===== config.mk =====
export PLATFORM = asap7
export DESIGN_NAME = mem_stage_sram_ctrl
export DESIGN_NICKNAME = d
export VERILOG_FILES = /design/src/rtl/mem_stage_sram_ctrl.sv
export SDC_FILE = /design/constraint.sdc
export NUM_CORES = 1
export LEC_CHECK = 0
export ABC_AREA = 1
export BUFFER_PORTS_ARGS = -buffer_cell BUFx2_ASAP7_75t_R
export CAP_MARGIN = 15
export CORE_MARGIN = 2
export CORE_UTILIZATION = 25
export CORNER = TC
export CTS_CLUSTER_DIAMETER = 5
export DETAILED_ROUTE_END_ITERATION = 8
export GPL_TIMING_DRIVEN = 0
export SYNTH_ARGS = -nofsm -noshare
export SYNTH_HDL_FRONTEND = slang
export SYNTH_SLANG_ARGS = --single-unit
export TNS_END_PERCENT = 5

===== constraint.sdc =====
# times in ps, capacitances in fF
create_clock -name clk -period 235 [get_ports clk]
set_clock_uncertainty 5 [all_clocks]
set_input_delay 23.5 -clock clk [delete_from_list [all_inputs] [get_ports clk]]
set_output_delay 23.5 -clock clk [all_outputs]
set_load 1 [all_outputs]

===== src/rtl/mem_stage_sram_ctrl.sv =====
// MEM-stage data-memory controller: one 32-bit load/store as two 16-bit SRAM transactions.
// Latency: ready low for 1+2*WAIT_CYCLES cycles from the request cycle, high in DONE.
// Backpressure: ready=0 freezes every upstream stage until the access reaches DONE.
module mem_stage_sram_ctrl #(
  parameter int          WAIT_CYCLES = 2,
  parameter logic [31:0] BASE_ADDR   = 32'd1024
) (
  input  logic        clk,
  input  logic        rst,
  input  logic        mem_r_en,
  input  logic        mem_w_en,
  input  logic [31:0] alu_res,
  input  logic [31:0] st_val,
  output logic        ready,
  output logic [31:0] mem_rd_data,
  output logic [17:0] sram_addr,
  output logic [15:0] sram_dq_out,
  input  logic [15:0] sram_dq_in,
  output logic        sram_dq_oe,
  output logic        sram_we_n
);

  typedef enum logic [1:0] {IDLE, LO, HI, DONE} state_t;

  localparam logic [3:0] LAST_CNT = 4'(WAIT_CYCLES - 1);

  state_t      state_q, state_d;
  logic [3:0]  cnt_q, cnt_d;
  logic        wr_q, wr_d;
  logic [16:0] word_q, word_d;
  logic [31:0] st_val_q, st_val_d;
  logic [15:0] rd_lo_q, rd_lo_d;
  logic [31:0] rd_data_q, rd_data_d;

  // Only the low 19 bits of the offset matter: the word index is bits [18:2],
  // and truncating before the subtract gives the same wrapped result.
  logic [18:0] addr_off;
  logic        request;
  logic        last_cyc;
  logic        unused_bits;

  assign addr_off    = alu_res[18:0] - BASE_ADDR[18:0];
  assign request     = mem_r_en | mem_w_en;
  assign last_cyc    = (cnt_q == LAST_CNT);
  assign mem_rd_data = rd_data_q;
  assign unused_bits = ^{alu_res[31:19], addr_off[1:0]};

  // Next-state, latch and SRAM bus decode; idle bus values are the defaults.
  always_comb begin
    state_d     = state_q;
    cnt_d       = cnt_q;
    wr_d        = wr_q;
    word_d      = word_q;
    st_val_d    = st_val_q;
    rd_lo_d     = rd_lo_q;
    rd_data_d   = rd_data_q;
    ready       = 1'b1;
    sram_addr   = 18'd0;
    sram_dq_out = 16'd0;
    sram_dq_oe  = 1'b0;
    sram_we_n   = 1'b1;
    case (state_q)
      IDLE: begin
        ready = ~request;
        if (request) begin
          state_d  = LO;
          cnt_d    = 4'd0;
          wr_d     = mem_w_en;   // write wins when both enables are set
          word_d   = addr_off[18:2];
          st_val_d = st_val;
        end
      end
      LO: begin
        ready     = 1'b0;
        sram_addr = {word_q, 1'b0};
        if (wr_q) begin
          sram_dq_oe  = 1'b1;
          sram_dq_out = st_val_q[15:0];
          sram_we_n   = last_cyc;   // strobe released on the last cycle to hold data
        end
        if (last_cyc) begin
          state_d = HI;
          cnt_d   = 4'd0;
          if (!wr_q) rd_lo_d = sram_dq_in;
        end else begin
          cnt_d = cnt_q + 4'd1;
        end
      end
      HI: begin
        ready     = 1'b0;
        sram_addr = {word_q, 1'b1};
        if (wr_q) begin
          sram_dq_oe  = 1'b1;
          sram_dq_out = st_val_q[31:16];
          sram_we_n   = last_cyc;
        end
        if (last_cyc) begin
          state_d = DONE;
          cnt_d   = 4'd0;
          // High half goes straight into the result so it is visible in DONE.
          if (!wr_q) rd_data_d = {sram_dq_in, rd_lo_q};
        end else begin
          cnt_d = cnt_q + 4'd1;
        end
      end
      DONE: begin
        ready   = 1'b1;
        state_d = IDLE;   // the frozen request must not relaunch here
      end
      default: state_d = IDLE;
    endcase
  end

  // State and datapath registers with synchronous active-low reset.
  always_ff @(posedge clk) begin
    if (!rst) begin
      state_q   <= IDLE;
      cnt_q     <= 4'd0;
      wr_q      <= 1'b0;
      word_q    <= 17'd0;
      st_val_q  <= 32'd0;
      rd_lo_q   <= 16'd0;
      rd_data_q <= 32'd0;
    end else begin
      state_q   <= state_d;
      cnt_q     <= cnt_d;
      wr_q      <= wr_d;
      word_q    <= word_d;
      st_val_q  <= st_val_d;
      rd_lo_q   <= rd_lo_d;
      rd_data_q <= rd_data_d;
    end
  end

endmodule


### Word-level counts from Yosys, hierarchy flattened

Index checks and enable logic that the tools add are counted.
W data, S select, Z words.

| storage, ports and cells | value |
|---|---|
| register bits after elaboration | 104 |
| bits in latches | 0 |
| RAM bits | 0 |
| ROM bits | 0 |
| bits of input ports | 84 |
| logic and storage cells | 43 |
| memories kept | 0 |

| cells by class | value |
|---|---|
| add/sub/neg operators | 2 |
| multiply operators | 0 |
| divide/modulo/power cells | 0 |
| $lt $le $gt $ge | 0 |
| equal/unequal tests | 7 |
| shifts and indexed selects | 0 |
| muxes and demuxes | 16 |
| bitwise logic cells | 3 |
| reduce and logical (&&, ||, !) cells | 8 |

Operators by type and width:

| operator | number |
|---|---|
| $pmux W18 S2 | 1 |
| $mux W16 | 2 |
| $pmux W16 S2 | 1 |
| $sub A19 B11 Y19 const B | 1 |
| $reduce_and A3 Y1 | 3 |
| $mux W4 | 2 |
| $pmux W2 S4 | 1 |
| $pmux W4 S2 | 1 |
| $mux W2 | 3 |
| $ne A2 B2 Y1 const B | 3 |
| $add A4 B1 Y4 const B | 1 |
| $eq A2 B2 Y1 const B | 2 |
| $eq A4 B1 Y1 const B | 1 |
| $mux W1 | 4 |
| $reduce_and A2 Y1 | 2 |
| $pmux W1 S3 | 1 |
| $eq A2 B1 Y1 const B | 1 |
| $logic_not A2 Y1 | 1 |
| $not A1 Y1 | 2 |
| $reduce_bool A2 Y1 | 1 |
| $reduce_or A2 Y1 | 1 |
| $or A1 B1 Y1 | 1 |

### Longest topological paths before layout

| depth | value |
|---|---|
| word-level depth | 4 |
| depth in mapped cells | 8 |
| gate-level depth less buffers | 6 |

### Worst setup path after synthesis

Ideal clock, no wire load.

| timing path | value |
|---|---|
| path kind | register -> register |
| from | register cnt_q[1] |
| to | register rd_lo_q[11] |
| setup time | 20.5 ps |
| data arrival time | 210.2 ps |
| required time | 209.5 ps |
| slack | -0.7 ps |
| cell stages (with the launch flop) | 8 |
| path buffers | 1 |
| period minus slack after synthesis | 235.7 ps |
| cells stage by stage | DFFHQNx1 INVx2 NOR2x1 NAND2x2 NOR2x2 BUFx6f AND2x4 NOR2x2 |

| between the ends | value |
|---|---|
| word-level cells in the longest chain between the ends | 2 |

Ends and longest elaborated chain:

| what | line | RTL |
|---|---|---|
| start: declaration | 28 | `logic [3:0] cnt_q, cnt_d;` |
| start signal: assignment | 126 | `cnt_q <= cnt_d;` |
| $eq A4 B1 Y1 | 44 | `assign last_cyc = (cnt_q == LAST_CNT);` |
| $reduce_and A3 Y1 (no source line) | -- |  |
| end signal: assignment | 130 | `rd_lo_q <= rd_lo_d;` |
| end: declaration | 32 | `logic [15:0] rd_lo_q, rd_lo_d;` |

No other way between the ends.
A chain may end at the register's enable or synchronous reset.

### Final worst setup path

| timing path | value |
|---|---|
| from | register state_q[1] |
| to | output sram_addr[12] |

| between the ends | value |
|---|---|
| word-level cells in the longest chain between the ends | 2 |
| elaborated cells between the ends (all ways) | 3 |
| those cells by class | eq/ne (2); mux (1) |

Ends and longest elaborated chain:

| what | line | RTL |
|---|---|---|
| start: declaration | 27 | `state_t state_q, state_d;` |
| start signal: assignment | 125 | `state_q <= state_d;` |
| $eq A2 B2 Y1 / $eq A2 B1 Y1 (equally long branches) | 62 | `case (state_q)` |
| $pmux W18 S2 * | 62 |  |
| end: declaration | 16 | `output logic [17:0] sram_addr,` |

Every way passes the cells marked *; elsewhere a longest branch is shown, timed or not.

==> out/metrics.yaml <==
floorplan:
  die_h_um: 21.9
  coreArea_um2: 314
  io_pins: 153
  dieArea_um2: 481
  fp.dieW_um: 21.9
  std_cell_rows: 65
  initial_core_util_pct: 25.6
setup_path:
  path_buf_inv: 4
  path_max_fanout: 5
  crit_chain: "BUFx3, XOR2x2, INVx4, BUFx6f, NOR2x1, BUFx3"
  r2r_slack_ps: -28
  cp_num_cells: 6
  path_delay_family: "buffers and inverters"
  critPathKind: "reg2out"
  r2r_cells: 7
  endpoint_kind: "output pin"
  path_common_cell: "BUFx3"
  cp.arrival_ps: 273
  cp-start-kind: "register"
  r2r_start: "state_q[1]$_SDFFE_PN0P_"
  critPathRequiredTime_ps: 207
  cp_slowest_stage_delay_ps: 72
  startpoint: "state_q[1]$_SDFFE_PN0P_"
  r2r-end: "st_val_q[28]$_SDFFE_PN0P_"
  slowest_stage: "DFFHQNx2"
worst_hold_path:
  hold_class: "in2reg"
  hold_depth: 5
  min-delay-start: "sram_dq_in[10]"
  holdPathEnd: "rd_lo_q[10]$_SDFFE_PN0P_"
timing:
  worst_slack_ps: -66.6
  finalCriticalPeriod_ps: 302
  hold_violations: 0
  slew_headroom_pct: 75.5
  fin_crit_sh_pct: 128
  fmax_mhz: 3320
  setup_viol: 134
  drv_slew: 0
  worst_pin_slew_ps: 78.4
  grt_setup_unrepaired: "yes"
  setup-tns-final_ps: -3562
cells_and_area:
  num_antenna_cells: 0
  area.growth.synth_to_final_pct: 41.0
  fin_nets: 1042
  drive_gt1_share_pct: 58.3
synthesis:
  synthCells: 616
  synth_cell_types: 26
  yosys_warnings: 1
  yosysSeqAreaShare_pct: 37.7
  syn-num-nets: 700
  syn_area_um2: 80.3
  syn_avg_cell_area_um2: 0.130
  synth-seq-cells: 104
routing:
  drt_wl_total_um: 2230
  via_per_inst: 5.96
  route.m3.wl_um: 1030
  vias: 6510
  drt_iter0_markers: 87
  m4_length_um: 219
  wl_per_cell_um: 2.04
  dr.pass1.iters: 4
  ant_nets: 0
  drt-m2-wl_um: 913
  drc_errors: 0
power:
  power_leakage_nw: 109
  p_total_mw: 1.45
  powerDensity_mw_per_mm2: 12800
  peakVddDrop_uv: 3120
clocking:
  cts_tree: "done"
  clock_latency_ps: 69
  cts_inserted_buffers: 9
  cts.sinks: 104
  clk_path_buf_depth: 2
  path_clk_slew_ps: 35
  ctsHtreeMaxLevel: 3
  cts_root_buf: "BUFx4"
global_route:
  grt_max_degree: 18
  grt_pass1_wl_um: 3410
  track_usage_pct: 5.66
  overflow: 0
  grt_pass1_vias: 6161
status:
  failed_checks: "negative setup slack"
  outcome: "finished, violations left"
placement:
  dp_hpwl_um: 1630
  place_congestion: 0.529
  io_buffers: 136
job:
  maxCapViolCount: 0
cell type report:
| cell class | count | area (um^2) |
|---|---|---|
| buffer | 42 | 4.93 |
| clock buffer | 13 | 2.07 |
| clock inverter | 3 | 0.306 |
| fill | 1477 | 200 |
| inverter | 116 | 5.23 |
| multi-input combinational | 354 | 41.2 |
| sequential | 104 | 30.3 |
| tap | 130 | 3.79 |
| timing repair buffer | 331 | 25.3 |
kinds of logic after synthesis:
group           synth area share, %
compound gates                 29.6
xor+xnor                      0.799
simple gates                   20.0
buf+inv                        11.8
flops                          37.7
how the worst max path moves through the flow:
stage                                    end  slack, ps
floorplan           rd_lo_q[11]$_SDFFE_PN0P_        0.8
global placement               sram_addr[14]        -34
detailed placement             sram_addr[14]        -29
CTS                            sram_addr[13]        -70
global route                    sram_addr[1]        -80
finish                         sram_addr[12]        -67
sequential cells by signal, summed over array words and instances (netlist names):
name,cells
state_q,2
word_q,17
wr_q,1
rd_lo_q,16
mem_rd_data,32
cnt_q,4
st_val_q,32
synthesized netlist by cell type:
library cell  instances  share of area [%]
AND2x2               33                3.6
AOI21x1              51                7.4
AO21x1               10                1.1
INVx2                 6               0.44
AO22x1               16                2.6
OA21x2               81                 10
DFFHQNx1            104                 38
NAND3x1              34                6.8
NOR2x2               20                3.6
BUFx12f               2               0.65
BUFx2                20                1.8
BUFx4f                6               0.87
AND3x1                1               0.11
OAI21x1              54                7.8
NAND2x2               2               0.36
XOR2x2                4               0.80
AND2x4                5               0.91
INVx4                 1               0.11
AOI211x1              1               0.22
INVx1               109                5.9
AOI22x1               1               0.18
BUFx3                 8               0.87
NOR3x1                2               0.40
BUFx6f                6                1.1
NAND2x1              11                1.2
NOR2x1               28                3.0
worst reg2reg max path: cells and delay by family, from the launching register on:
| kind | cells | stage delay (ps) |
|---|---|---|
| DFF | 1 | 72 |
| buffers and inverters | 4 | 100 |
| AOI/OAI and AO/OA | 1 | 24 |
| and+or+nand+nor | 2 | 52 |
per-stage QoR:
| step | util, % | cell area, um^2 | instances | hold slack (ps) | setup slack (ps) |
|---|---|---|---|---|---|
| 2_1_floorplan | - | 80.3 | 616 | 15.0 | 0.806 |
| 3_3_place_gp | 30.0 | 94.0 | 882 | 38.8 | -33.5 |
| 3_5_place_dp | 30.0 | 94.0 | 882 | 38.9 | -29.1 |
| 4_1_cts | 35.7 | 112 | 1084 | 0.0645 | -69.9 |
| 5_1_grt | 36.1 | 113 | 1093 | 0.124 | -79.9 |
| 6_report | 36.1 | 113 | 1093 | 3.74 | -66.6 |
routing by layer:
| layer | track usage (%) | vias to the layer above | part of all wire, % |
|---|---|---|---|
| M7 | 0 | - | 0 |
| M1 | - | 2646 | - |
| M4 | 2.88 | 66 | 9.8 |
| M5 | 1.39 | 2 | 3.2 |
| M3 | 11.0 | 276 | 46 |
| M2 | 12.3 | 3518 | 41 |
| M6 | 0 | 2 | 0 |
power by group:
group | internal [mW] | switching (mW)
Sequential | 0.584 | 0.0201
Combinational | 0.227 | 0.236
Clock | 0.184 | 0.197
Total | 0.995 | 0.453
placed cells by master (no fill, tap or decap), types with 3 or more instances in the layout:
master,instances
BUFx2,297
INVx1,109
DFFHQNx1,103
OA21x2,81
OAI21x1,54
AOI21x1,51
BUFx3,48
NAND3x1,34
AND2x2,28
NOR2x1,26
NOR2x2,22
BUFx6f,18
AO22x2,16
AND2x4,10
NAND2x1,10
AO21x1,10
BUFx4,9
BUFx4f,7
INVx2,5
XOR2x2,4
BUFx12f,4
NAND2x2,3
repair_timing:
action                     CTS  global route
hold endpoints to repair    82             6
cloned                       2             0
pin swaps                    4             6
setup endpoints to repair  134           139
resized for setup           69            27
hold buffers               176             6
setup buffers                8             3
(Power assumes the default switching activity.)
